**src/rtl/btn_event.sv**
```systemverilog
// btn_event: turns a debounced button level into press/release/long/repeat pulses.
// Ports: clk, rst (async, active-high), btn_i (level), press_o/release_o/long_o/repeat_o (pulses), held_o (level).
module btn_event #(
    parameter int clock_freq = 100000000,
    parameter int long_ms    = 1000,
    parameter int repeat_ms  = 200
) (
    input  logic clk,
    input  logic rst,
    input  logic btn_i,
    output logic press_o,
    output logic release_o,
    output logic long_o,
    output logic repeat_o,
    output logic held_o
);

    localparam int          TICK      = clock_freq / 1000;
    localparam logic [16:0] TICK_LAST = 17'(TICK - 1);
    localparam logic [15:0] LONG_LAST = 16'(long_ms - 1);
    localparam logic [15:0] REP_LAST  = 16'(repeat_ms - 1);

    if (TICK < 2) begin : g_bad_tick
        $error("btn_event: clock_freq/1000 must be at least 2");
    end

    typedef enum logic [1:0] {
        IDLE    = 2'd0,
        PRESSED = 2'd1,
        LONG    = 2'd2
    } state_t;

    state_t      state_q, state_d;
    logic [16:0] presc_q, presc_d;
    logic [15:0] ms_q, ms_d;
    logic        btn_prev_q;
    logic        press_q, press_d;
    logic        release_q, release_d;
    logic        long_q, long_d;
    logic        repeat_q, repeat_d;
    logic        held_q, held_d;
    logic        tick;

    always_comb begin
        state_d   = state_q;
        presc_d   = presc_q;
        ms_d      = ms_q;
        press_d   = 1'b0;
        release_d = 1'b0;
        long_d    = 1'b0;
        repeat_d  = 1'b0;
        tick      = (presc_q == TICK_LAST);

        case (state_q)
            IDLE: begin
                presc_d = '0;
                ms_d    = '0;
                // Require a seen 0 first so a button held through reset stays silent.
                if (btn_i && !btn_prev_q) begin
                    press_d = 1'b1;
                    state_d = PRESSED;
                end
            end
            PRESSED: begin
                presc_d = tick ? '0 : presc_q + 17'd1;
                ms_d    = tick ? ms_q + 16'd1 : ms_q;
                // Release wins over a long event due in the same cycle.
                if (!btn_i) begin
                    release_d = 1'b1;
                    state_d   = IDLE;
                    presc_d   = '0;
                    ms_d      = '0;
                end else if (tick && ms_q == LONG_LAST) begin
                    long_d  = 1'b1;
                    state_d = LONG;
                    presc_d = '0;
                    ms_d    = '0;
                end
            end
            LONG: begin
                presc_d = tick ? '0 : presc_q + 17'd1;
                ms_d    = tick ? ms_q + 16'd1 : ms_q;
                if (!btn_i) begin
                    release_d = 1'b1;
                    state_d   = IDLE;
                    presc_d   = '0;
                    ms_d      = '0;
                end else if (tick && ms_q == REP_LAST) begin
                    repeat_d = 1'b1;
                    presc_d  = '0;
                    ms_d     = '0;
                end
            end
            default: begin
                state_d = IDLE;
                presc_d = '0;
                ms_d    = '0;
            end
        endcase

        held_d = (state_d == PRESSED) || (state_d == LONG);
    end

    always_ff @(posedge clk or posedge rst) begin
        if (rst) begin
            state_q    <= IDLE;
            presc_q    <= '0;
            ms_q       <= '0;
            btn_prev_q <= 1'b1;
            press_q    <= 1'b0;
            release_q  <= 1'b0;
            long_q     <= 1'b0;
            repeat_q   <= 1'b0;
            held_q     <= 1'b0;
        end else begin
            state_q    <= state_d;
            presc_q    <= presc_d;
            ms_q       <= ms_d;
            btn_prev_q <= btn_i;
            press_q    <= press_d;
            release_q  <= release_d;
            long_q     <= long_d;
            repeat_q   <= repeat_d;
            held_q     <= held_d;
        end
    end

    assign press_o   = press_q;
    assign release_o = release_q;
    assign long_o    = long_q;
    assign repeat_o  = repeat_q;
    assign held_o    = held_q;

endmodule

```
**config.mk**
```make
export PLATFORM = asap7
export DESIGN_NAME = btn_event
export DESIGN_NICKNAME = d
export VERILOG_FILES = /design/src/rtl/btn_event.sv
export SDC_FILE = /design/constraint.sdc
export NUM_CORES = 1
export LEC_CHECK = 0
export BUFFER_PORTS_ARGS = -buffer_cell BUFx4_ASAP7_75t_R
export CAP_MARGIN = 20
export CELL_PAD_IN_SITES_DETAIL_PLACEMENT = 0
export CELL_PAD_IN_SITES_GLOBAL_PLACEMENT = 2
export CORE_ASPECT_RATIO = 0.8
export CORE_MARGIN = 0.5
export CORE_UTILIZATION = 25
export CORNER = TC
export DETAILED_ROUTE_END_ITERATION = 8
export HOLD_SLACK_MARGIN = 2.0
export MAX_ROUTING_LAYER = M5
export PLACE_DENSITY = 0.56
export SYNTH_ARGS = -nofsm -noshare
export SYNTH_HDL_FRONTEND = slang
export SYNTH_SLANG_ARGS = --single-unit
```
**constraint.sdc**
```tcl
# times in ps, capacitances in fF
create_clock -name clk -period 910 [get_ports clk]
set_input_delay 136.5 -clock clk [delete_from_list [all_inputs] [get_ports clk]]
set_output_delay 136.5 -clock clk [all_outputs]
set_load 1 [all_outputs]
```
==> Yosys cells after proc, flatten, opt, wreduce, memory -nomap -nowiden <==
Cells that the tools add are included.
{ "totals": {"register_bits": 41} }
{ "op_classes": {"add_sub_neg": 2, "n_eq_ne": 7, "n_mux": 27, "n_reduce_logical": 7} }
{ "ops": {"columns": ["op", "count"], "rows": [
  ["17-bit 2-to-1 mux", 5],
  ["16-bit 2-to-1 mux", 5],
  ["17-bit one-hot mux with 2 select lines", 1],
  ["16-bit one-hot mux with 2 select lines", 1],
  ["17-bit by 1-bit adder with 17-bit output, second input constant", 1],
  ["17-bit == test, second input constant", 1],
  ["16-bit by 1-bit adder with 16-bit output, second input constant", 1],
  ["16-bit by 10-bit == test with 1-bit output, second input constant", 1],
  ["16-bit by 8-bit == test with 1-bit output, second input constant", 1],
  ["1-bit 2-to-1 mux", 10],
  ["2-bit 2-to-1 mux", 4],
  ["2-bit one-hot mux with 3 select lines", 1],
  ["2-bit by 1-bit == test with 1-bit output, second input constant", 2],
  ["2-bit == test, second input constant", 2],
  ["1-bit logical AND", 3],
  ["2-bit zero test", 1],
  ["2-bit OR reduction", 1],
  ["1-bit zero test", 1],
  ["1-bit logical OR", 1]
]} }

==> Longest topological paths before layout <==
Gate-level depths: netlist of the first run.
{ "depth": {"word_depth": 7, "mapped_depth": 7, "ltp_nobuf": 5} }

==> Worst setup path before layout of the first run <==
OpenSTA, ideal clock, no wires.
{ "synth_timing": {"kind": "reg2reg", "start": "register presc_q[0]", "end": "register ms_q[5]", "arrival_ps": 345.0, "path_slack_ps": 546.3, "stages_incl_launch_ff": 8, "path_buffers": 2, "synth_period_minus_slack_ps": 363.7, "path_cell_list": "DFFASRHQNx1 -> OR5x1 -> OR5x1 -> BUFx6f -> OR3x1 -> BUFx2 -> XOR2x2 -> OA21x2"} }
{ "synth_via": {"elab_chain_len": 5} }
{ "synth_lines": {"columns": ["item", "line", "source"], "rows": [
  ["start, declared", "34", "logic [16:0] presc_q, presc_d;"],
  ["start signal, assigned", "117", "presc_q <= presc_d;"],
  ["17-bit == test (*)", "52", "tick = (presc_q == TICK_LAST);"],
  ["16-bit 2-to-1 mux (tied with other cells)", null, null],
  ["16-bit 2-to-1 mux, on equally long branches", "88, 73", null],
  ["16-bit 2-to-1 mux, on equally long branches", "83, 68", null],
  ["16-bit one-hot mux with 2 select lines (*)", "54", "case (state_q)"],
  ["net ms_d[5]", "35", "logic [15:0] ms_q, ms_d;"],
  ["end signal, assigned", "118", "ms_q <= ms_d;"],
  ["end, declared", "35", null]
]} }
Mark *: on every way through the listed nets, which the timed path passes. The rest lies on a longest branch.

==> Worst setup path after layout of the first run <==
Ends and elaborated chain as after synthesis.

==> results of run 1 <==
[metal layers]
layer / global-route usage / vias up / share of wire
M2: 0.135 / 1160 / 0.52
M1: - / 769 / -
M7: - / - / 0
M6: - / 0 / 0
M5: 0.0118 / 0 / 0.012
M4: 0.0163 / 7 / 0.049
M3: 0.0800 / 45 / 0.42
[flip-flops by register name, indices dropped and copies added, names as in the netlist]
name,count
btn_prev_q,1
held_o,1
long_o,1
ms_q,16
presc_q,17
press_o,1
release_o,1
repeat_o,1
state_q,2
[worst max-delay path, cell delays in order (launching register included)]
cell                     delay, ps
DFFASRHQNx1_ASAP7_75t_R         82
OR5x1_ASAP7_75t_R               68
OR5x1_ASAP7_75t_R               81
OR3x1_ASAP7_75t_R               81
XOR2x2_ASAP7_75t_R              52
OA21x2_ASAP7_75t_R              21
[stage by stage]
stage	instance area (sq um)	util
final	36.0	0.298
after global routing	36.0	0.298
after CTS	36.0	0.298
after detailed placement	35.2	0.291
after global placement	35.2	0.291
after floorplan	32.9	-
[kinds of logic (layout without fill, tap and decap cells)]
logic type	after synthesis	count (layout)
other cells	1	41
simple gates	97	97
xor+xnor	11	11
compound gates	31	31
buf+inv	21	31
flops	41	41
[power groups by stage]
stage          combinational, W  clock (W)  sequential, W
5_1_grt              0.00000690  0.0000343      0.0000310
2_1_floorplan        0.00000510          0      0.0000320
4_1_cts              0.00000643  0.0000327      0.0000310
3_3_place_gp         0.00000648          0      0.0000320
3_5_place_dp         0.00000641          0      0.0000320
6_report             0.00000636  0.0000315      0.0000310
[cell usage in the layout (no fill, tap or decap), drive strengths merged, types with 8 or more instances in the layout]
cell	instances
INV	18
NAND2	16
OR3	16
BUF	13
AND2	10
OR2	12
TIEHI	41
OA21	11
OAI21	9
AND3	15
DFFASRHQN	41
XOR2	10
OR4	13
OR5	8
[path summary, 6_finish.rpt]
path | endpoint | start | slack, ps | cells past startpoint
max in group asynchronous | btn_prev_q | rst | 722 | 3
max reg2reg | ms_q[5] | presc_q[0] | 505 | 5
min | press_o | btn_prev_q | 62 | 1
min in group asynchronous | presc_q[2] | rst | 125 | 3
max | ms_q[5] | presc_q[0] | 505 | 5
min reg2reg | press_o | btn_prev_q | 62 | 1
[area by class of cell]
cell class              count  area share
well taps                  72      0.0584
inverters                  15      0.0182
tie cells                  41      0.0499
flip-flops and latches     41       0.432
multi-input cells         139       0.397
clock inverters             3     0.00730
clock buffers               5      0.0142
repair buffers              8      0.0223
==> flow_summary.yaml, run 1 <==
drt:
  route.detailed.drc: 0
  1st_pass_router_iterations: 4
  dr_total_vias: 1981
  m4_length_microns: 28
  dr.first_iter.drc_count: 45
  post_drt_via_cell_ratio: 6.11
  detail-route-antenna-nets: 0
  route.m3.wl_microns: 238
  wl_m2_microns: 292
  wirelength_microns: 566
  post_drt_wl_per_cell_microns: 1.75
cts:
  clock_tree_from_tritoncts: "done"
  cts_setup_buffers: 0
  numClockSinks: 41
  clk-insertion-delay-late_ps: 58
  clk_pin_slew_worst_paths_ps: 27
  hold_fix_buffers_at_cts: 0
  h-tree-depth: 2
  clock_tree.root_cell: "BUFx4_ASAP7_75t_R"
  cts-buffers-inserted: 5
  clock_tree.buffer_depth: 2
  cts_repair_resize_count: 0
synthesis:
  yosys_warning_total: 1
  cell_count_after_synthesis: 202
  combinational_family_with_the_most_area_after_synthesis: "simple AND/OR/NAND/NOR gates"
  main_area_contributors_after_synthesis: "DFFASRHQNx1_ASAP7_75t_R (50%), XOR2x2_ASAP7_75t_R (5.1%), NAND2x1_ASAP7_75t_R (4.5%), OR3x1_ASAP7_75t_R (4.5%), AND3x1_ASAP7_75t_R (4.2%)"
  yosys_most_used_dff: "DFFASRHQNx1_ASAP7_75t_R"
  synth_xor_area_frac: 0.0566
  async_reset_ff_frac: 1.00
  synth_simple_gate_area_share: 0.290
  yosys.area_share.adder: 0
  post-synth-top-area-fraction: 0.498
  netlist.top_cell.by_area: "DFFASRHQNx1_ASAP7_75t_R"
  synth_sequential_area_ratio: 0.498
  post_synth_num_cell_types: 26
  synth_area_sq_um: 31.2
  complex_gate_fraction_of_the_synthesized_area: 0.111
  synth.cells.most_frequent: "DFFASRHQNx1_ASAP7_75t_R (41), NAND2x1_ASAP7_75t_R (16), OR3x1_ASAP7_75t_R (16), AND3x1_ASAP7_75t_R (15), INVx1_ASAP7_75t_R (15)"
  synthesis.area_per_instance_sq_um: 0.154
  most_repeated_cell_in_the_gate_level_netlist_after_synthesis: "DFFASRHQNx1_ASAP7_75t_R"
  ys_seq_elements: 41
place:
  post-dp-hpwl_microns: 384
  place.port_buffers: 7
  dpl_ws_ps: 509
  gp_routability_congestion: 0.532
  place_inst: 316
setup_path:
  critPathLaunchType: "flip-flop"
  critPathRequiredTime_ps: 952
  crit_path_end_kind: "flip-flop"
  crit_type: "flip-flop to flip-flop"
  crit_path_max_fanout: 13
  timing.critical_path.arrival_ps: 447
die:
  core_region_area_sq_um: 121
  design.portCount: 8
  fp.dieArea_sq_um: 148
  dieHeight_microns: 11.0
  initial_core_util: 0.258
  dieWidth_microns: 13.5
  placementRows: 36
pwr:
  leakage_nw: 23.7
  seq_power_share: 0.450
  power.total_w: 0.0000688
  internal_power_w: 0.0000443
  irDropWorstVdd_mv: 0.565
  power_frac_clock: 0.457
  power.combinational.fraction: 0.092
  total_power_divided_by_cell_area_nw_per_um2: 1910
  switching_power_w: 0.0000245
  share_of_total_power_consumed_by_net_switching: 0.356
grt:
  grt_pass1_wl_microns: 901
  globalRouteTotalUtil: 0.0638
  global_route.overflow_total: 0
  number_of_global_route_vias_before_repair: 1734
  pin_count_of_the_biggest_net_entering_global_routing: 42
sta:
  fmax_mhz: 2470
  maxSlewHeadroom: 0.595
  final.hold.worst_slack_ps: 62.2
  post-route-worst-setup-slack_ps: 505
  fin_skew_ps: 3.67
  timing.final.crit_share: 0.445
  slew_viol_final: 0
  unrepaired_setup_endpoints_after_global_routing: "no"
  max_slew.worst_pin.slew_ps: 130
  hold_viol: 0
  number_of_setup_violations_in_the_final_report: 0
  totalNegativeSetupSlack_ps: 0
  period_needed_ps: 405
finish:
  fin_nets: 254
  final_layout_size_suffix_gt1_frac: 0.274
  layout.area.seq_sq_um: 15.5
  filler_cell_count: 545
  antenna-diode-count: 0
  synthToLayoutAreaGrowth_pct: 15.3
  multi_input_comb_area_sq_um: 14.3
  final_cell_count_no_fill: 324
worst_hold_path:
  holdCritPathClass: "flip-flop to flip-flop"
run:
  cap_violations: 0
outcome:
  status: "finished, final reports clean"
No activity file was read; power rests on OpenSTA's default activity.
==> run 2: changes to the inputs <==
==> constraint.sdc (replaced) <==
# times in ps, capacitances in fF
create_clock -name clk -period 390 [get_ports clk]
set_input_delay 58.5 -clock clk [delete_from_list [all_inputs] [get_ports clk]]
set_output_delay 58.5 -clock clk [all_outputs]
set_load 1 [all_outputs]
==> run 2 against run 1 <==
Against the previous run: worst hold slack got worse by 52 ps; critical path depth stayed put; combinational power is 150% higher; sequential share of layout area decreased by 0.40 points; first-iteration DRC count down 29%; utilization is 0.28 points higher; register-to-register slack worse by 480 ps; flip-flop and latch count stayed put; maximum frequency up 12%; wire length is 1.8% higher; largest power group unchanged.
==> flow_summary.yaml, run 2 (synthesized netlist as in run 1, its figures left out) <==
worst_hold_path:
  holdCritPathClass: "input port to flip-flop"
drt:
  post_drt_wl_per_cell_microns: 1.76
  wl_m2_microns: 286
  detail-route-antenna-nets: 0
  post_drt_via_cell_ratio: 6.31
  route.detailed.drc: 0
  wirelength_microns: 576
  dr_total_vias: 2064
  route.m3.wl_microns: 254
  1st_pass_router_iterations: 2
  m4_length_microns: 27
  dr.first_iter.drc_count: 32
pwr:
  leakage_nw: 24.4
  total_power_divided_by_cell_area_nw_per_um2: 4550
  irDropWorstVdd_mv: 1.60
sta:
  timing.final.crit_share: 0.925
  fin_skew_ps: 3.56
  slew_viol_final: 0
  maxSlewHeadroom: 0.609
  number_of_setup_violations_in_the_final_report: 0
  totalNegativeSetupSlack_ps: 0
  unrepaired_setup_endpoints_after_global_routing: "no"
  period_needed_ps: 361
  max_slew.worst_pin.slew_ps: 125
  fmax_mhz: 2770
  hold_viol: 0
die:
  dieWidth_microns: 13.5
  fp.dieArea_sq_um: 148
  core_region_area_sq_um: 121
  initial_core_util: 0.258
  placementRows: 36
  design.portCount: 8
  dieHeight_microns: 11.0
place:
  place.port_buffers: 7
  post-dp-hpwl_microns: 385
  gp_routability_congestion: 0.529
  place_inst: 319
cts:
  clock_tree_from_tritoncts: "done"
  cts_repair_resize_count: 0
  hold_fix_buffers_at_cts: 0
  clk_pin_slew_worst_paths_ps: 25
  cts-buffers-inserted: 5
  clock_tree.root_cell: "BUFx4_ASAP7_75t_R"
  cts_setup_buffers: 0
  numClockSinks: 41
  h-tree-depth: 2
  clk-insertion-delay-late_ps: 58
  clock_tree.buffer_depth: 2
finish:
  layout_common_cells: "DFFASRHQNx1_ASAP7_75t_R (41), TIEHIx1_ASAP7_75t_R (41), NAND2x1_ASAP7_75t_R (16), OR3x1_ASAP7_75t_R (16)"
  regMostFlops: "presc_q"
  filler_cell_count: 585
  synthToLayoutAreaGrowth_pct: 16.4
  fin_nets: 257
  layout_top_registers: "presc_q x17, ms_q x16, state_q x2"
  antenna-diode-count: 0
  final_cell_count_no_fill: 327
  largest_register_ff_count: 17
  final_layout_size_suffix_gt1_frac: 0.282
outcome:
  status: "finished, final reports clean"
setup_path:
  crit_path_max_fanout: 13
  crit_path_end_kind: "flip-flop"
  critPathLaunchType: "flip-flop"
  timing.critical_path.arrival_ps: 402
  critPathRequiredTime_ps: 431
  crit_type: "flip-flop to flip-flop"
grt:
  pin_count_of_the_biggest_net_entering_global_routing: 42
  global_route.overflow_total: 0
  number_of_global_route_vias_before_repair: 1823
  grt_pass1_wl_microns: 938
  globalRouteTotalUtil: 0.0662
run:
  cap_violations: 0
-- run 2: report_power, final --
| group | leakage (nW) | total (W) | switching (W) | internal (W) |
|---|---|---|---|---|
| clock network | 1.01 | 0.0000775 | 0.0000434 | 0.0000341 |
| registers | 5.87 | 0.0000721 | 0.000000804 | 0.0000713 |
| logic | 17.5 | 0.0000156 | 0.0000104 | 0.00000516 |
| total | 24.4 | 0.000165 | 0.0000546 | 0.000111 |
-- run 2: worst paths after layout --
check | start | endpoint | slack, ps | cells after the start
setup / recovery | presc_q[1] | ms_q[5] | 29 | 5
hold / removal | btn_i | btn_prev_q | 10 | 1
setup reg to reg | presc_q[1] | ms_q[5] | 29 | 5
hold reg to reg | btn_prev_q | press_o | 61 | 1
max in group asynchronous | rst | btn_prev_q | 283 | 3
min in group asynchronous | rst | presc_q[0] | 48 | 3
-- run 2: worst max-delay path: stages, from the launching register on --
cell,delay [ps]
DFFASRHQNx1_ASAP7_75t_R,78
OR5x1_ASAP7_75t_R,56
OR5x1_ASAP7_75t_R,61
OR3x1_ASAP7_75t_R,73
XOR2x2_ASAP7_75t_R,52
OA21x2_ASAP7_75t_R,21
-- run 2: metal layers --
layer / track usage / part of all wire
M2: 0.136 / 0.50
M3: 0.0871 / 0.44
M4: 0.0149 / 0.047
M5: 0.0135 / 0.014
M6: - / 0
M7: - / 0
-- run 2: cell type report --
class / instances / area [sq um] / area share
flip-flops and latches: 41 / 15.5 / 0.428
multi-input cells: 139 / 14.3 / 0.394
well taps: 72 / 2.10 / 0.0579
tie cells: 41 / 1.79 / 0.0494
repair buffers: 11 / 1.06 / 0.0293
clock buffers: 6 / 0.685 / 0.0189
inverters: 15 / 0.656 / 0.0181
clock inverters: 2 / 0.160 / 0.00442
-- run 2: stage by stage --
| stage | util | total power (W) | hold slack [ps] | worst slack, ps | area [sq um] |
|---|---|---|---|---|---|
| floorplan | - | 0.0000865 | 48.1 | 26.3 | 32.9 |
| global placement | 0.294 | 0.0000902 | 65.6 | 36.8 | 35.4 |
| detailed placement | 0.294 | 0.0000902 | 65.5 | 34.3 | 35.4 |
| CTS | 0.301 | 0.000168 | 8.07 | 28.1 | 36.3 |
| global route | 0.301 | 0.000173 | 6.06 | 20.7 | 36.3 |
| finish | 0.301 | 0.000165 | 10.3 | 29.2 | 36.3 |
==> run 3: changes to the inputs <==
--- a/config.mk
+++ b/config.mk
@@ -5,6 +5,8 @@
 export SDC_FILE = /design/constraint.sdc
 export NUM_CORES = 1
 export LEC_CHECK = 0
+export ABC_AREA = 1
+export ABC_CLOCK_PERIOD_IN_PS = 390
 export BUFFER_PORTS_ARGS = -buffer_cell BUFx4_ASAP7_75t_R
 export CAP_MARGIN = 20
 export CELL_PAD_IN_SITES_DETAIL_PLACEMENT = 0
@@ -16,7 +18,7 @@
 export DETAILED_ROUTE_END_ITERATION = 8
 export HOLD_SLACK_MARGIN = 2.0
 export MAX_ROUTING_LAYER = M5
-export PLACE_DENSITY = 0.56
+export PLACE_DENSITY = 0.57
 export SYNTH_ARGS = -nofsm -noshare
 export SYNTH_HDL_FRONTEND = slang
 export SYNTH_SLANG_ARGS = --single-unit
==> run 3 against run 2 <==
Against the previous run: final cell count rose by 32%; design area rose by 27%; first-iteration DRC count fell by 9.4%.
==> flow_summary.yaml, run 3 <==
outcome:
  status: "finished, final reports clean"
sta:
  timing.final.crit_share: 0.796
  slew_viol_final: 0
  totalNegativeSetupSlack_ps: 0
  maxSlewHeadroom: 0.591
  period_needed_ps: 310
  max_slew.worst_pin.slew_ps: 131
  unrepaired_setup_endpoints_after_global_routing: "no"
  number_of_setup_violations_in_the_final_report: 0
  post-route-worst-setup-slack_ps: 79.7
  fin_skew_ps: 3.83
  hold_viol: 0
  fmax_mhz: 3220
drt:
  route.detailed.drc: 0
  dr.first_iter.drc_count: 29
  post_drt_wl_per_cell_microns: 1.73
  1st_pass_router_iterations: 2
  wirelength_microns: 748
  dr_total_vias: 2503
  post_drt_via_cell_ratio: 5.79
  detail-route-antenna-nets: 0
die:
  fp.dieArea_sq_um: 191
  core_region_area_sq_um: 162
  initial_core_util: 0.254
  placementRows: 42
  dieHeight_microns: 12.5
  dieWidth_microns: 15.3
  design.portCount: 8
cts:
  hold_fix_buffers_at_cts: 0
  clock_tree_from_tritoncts: "done"
  numClockSinks: 41
  clock_tree.root_cell: "BUFx4_ASAP7_75t_R"
  cts-buffers-inserted: 5
  clk_pin_slew_worst_paths_ps: 25
  h-tree-depth: 2
  clock_tree.buffer_depth: 2
  cts_setup_buffers: 0
  cts_repair_resize_count: 0
  clk-insertion-delay-late_ps: 59
synthesis:
  async_reset_ff_frac: 1.00
  netlist.top_cell.by_area: "DFFASRHQNx1_ASAP7_75t_R"
  post-synth-top-area-fraction: 0.378
  synth_sequential_area_ratio: 0.378
  main_area_contributors_after_synthesis: "DFFASRHQNx1_ASAP7_75t_R (38%), NOR2x1_ASAP7_75t_R (9.4%), NAND2x1_ASAP7_75t_R (8.5%), AOI21x1_ASAP7_75t_R (5.4%), INVx1_ASAP7_75t_R (4.5%)"
  ys_seq_elements: 41
  post_synth_num_cell_types: 33
  synth.cells.most_frequent: "NOR2x1_ASAP7_75t_R (44), INVx1_ASAP7_75t_R (42), DFFASRHQNx1_ASAP7_75t_R (41), NAND2x1_ASAP7_75t_R (40), AOI21x1_ASAP7_75t_R (19)"
  yosys_warning_total: 1
  synth_area_sq_um: 41.1
  yosys_most_used_dff: "DFFASRHQNx1_ASAP7_75t_R"
  cell_count_after_synthesis: 298
  synthesis.area_per_instance_sq_um: 0.138
  most_repeated_cell_in_the_gate_level_netlist_after_synthesis: "NOR2x1_ASAP7_75t_R"
finish:
  layout_top_registers: "presc_q x17, ms_q x16, state_q x2"
  antenna-diode-count: 0
  synthToLayoutAreaGrowth_pct: 12.4
  final_cell_count_no_fill: 432
  layout.core_utilization: 0.286
  layout.cells.most_common: "NOR2x1_ASAP7_75t_R"
  regMostFlops: "presc_q"
  final_layout_size_suffix_gt1_frac: 0.164
  layout_common_cells: "NOR2x1_ASAP7_75t_R (44), INVx1_ASAP7_75t_R (42), DFFASRHQNx1_ASAP7_75t_R (41), TIEHIx1_ASAP7_75t_R (41), NAND2x1_ASAP7_75t_R (40)"
  largest_register_ff_count: 17
  fin_nets: 351
setup_path:
  crit_path_max_fanout: 15
  crit_path_cell_trace: "NAND3x2, INVx1, NAND2x2, NOR3x2, AOI21x1, NOR2x2, AOI21x1"
  timing.critical_path.arrival_ps: 349
  critPathLaunchType: "flip-flop"
  worstPathBufferInverterCount: 1
  critPathSlowestCell: "DFFASRHQNx1_ASAP7_75t_R"
  crit_path_end_kind: "flip-flop"
  crit_type: "flip-flop to flip-flop"
  critPathRequiredTime_ps: 429
  critical_path.top_delay_family: "simple AND/OR/NAND/NOR gates"
  critical_path.max_stage_delay_ps: 98
  critical-path-top-cell-by-count: "AOI21x1_ASAP7_75t_R"
pwr:
  leakage_nw: 29.4
  irDropWorstVdd_mv: 1.03
  total_power_divided_by_cell_area_nw_per_um2: 3580
place:
  place.port_buffers: 7
  dpl_ws_ps: 80.0
  place_inst: 425
  gp_routability_congestion: 0.544
  post-dp-hpwl_microns: 572
run:
  cap_violations: 0
grt:
  grt_pass1_wl_mm: 1.21
  global_route.overflow_total: 0
  number_of_global_route_vias_before_repair: 2269
  globalRouteTotalUtil: 0.0686
  pin_count_of_the_biggest_net_entering_global_routing: 42
worst_hold_path:
  holdCritPathClass: "input port to flip-flop"
## run 3: area by class of cell
class	count	area, sq um
sequential	41	15.5
inverter	47	2.29
fill	780	115
tie	41	1.79
tap	84	2.45
multi-input combinational	204	22.6
clock buffer	6	0.685
timing repair buffer	8	0.802
clock inverter	1	0.0875
## run 3: logic make-up (layout without fill, tap and decap cells)
| kind of cell | Yosys count | in the layout | share of synthesized area |
|---|---|---|---|
| compound gates | 43 | 43 | 0.117 |
| simple gates | 151 | 151 | 0.393 |
| flops | 41 | 41 | 0.378 |
| xor+xnor | 10 | 10 | 0.0390 |
| buf+inv | 52 | 62 | 0.0723 |
| other cells | 1 | 41 | 0.00106 |
## run 3: where the power goes
part           internal (W)  switching [W]  leakage, nW  total (W)
combinational    0.00000442      0.0000121         22.6  0.0000165
clock             0.0000331      0.0000432        0.938  0.0000763
sequential        0.0000713     0.00000114         5.87  0.0000725
## run 3: worst register-to-register path, stage delays in order, from the launching register on
cell and delay, ps:
DFFASRHQNx1_ASAP7_75t_R 98, NAND3x2_ASAP7_75t_R 29, INVx1_ASAP7_75t_R 18, NAND2x2_ASAP7_75t_R 19, NOR3x2_ASAP7_75t_R 26, AOI21x1_ASAP7_75t_R 25
NOR2x2_ASAP7_75t_R 46, AOI21x1_ASAP7_75t_R 29
## run 3: worst paths after layout
path                             start    endpoint  slack [ps]  depth (start not counted)
hold reg to reg             btn_prev_q     press_o          66                          1
hold / removal                   btn_i  btn_prev_q           9                          1
min in group asynchronous          rst  presc_q[5]          47                          3
max in group asynchronous          rst  btn_prev_q         280                          3
setup / recovery           presc_q[12]    ms_q[12]          80                          7
setup reg to reg           presc_q[12]    ms_q[12]          80                          7
## run 3: per-stage QoR
stage / cell area, sq um / total power [W] / hold WS [ps]
floorplan: 42.9 / 0.0000887 / 48.1
global placement: 45.4 / 0.0000916 / 67.8
detailed placement: 45.4 / 0.0000915 / 68.3
CTS: 46.2 / 0.000169 / 5.69
global route: 46.2 / 0.000174 / 3.07
finish: 46.2 / 0.000165 / 8.55
## run 3: per-layer routing
metal / routed length [microns] / GRT usage / share of wire / up-vias
M1: - / - / - / 993
M7: 0 / - / 0 / -
M6: 0 / - / 0 / 0
M4: 23 / 0.0134 / 0.031 / 8
M5: 14 / 0.0179 / 0.019 / 0
M3: 322 / 0.0894 / 0.43 / 34
M2: 388 / 0.140 / 0.52 / 1468
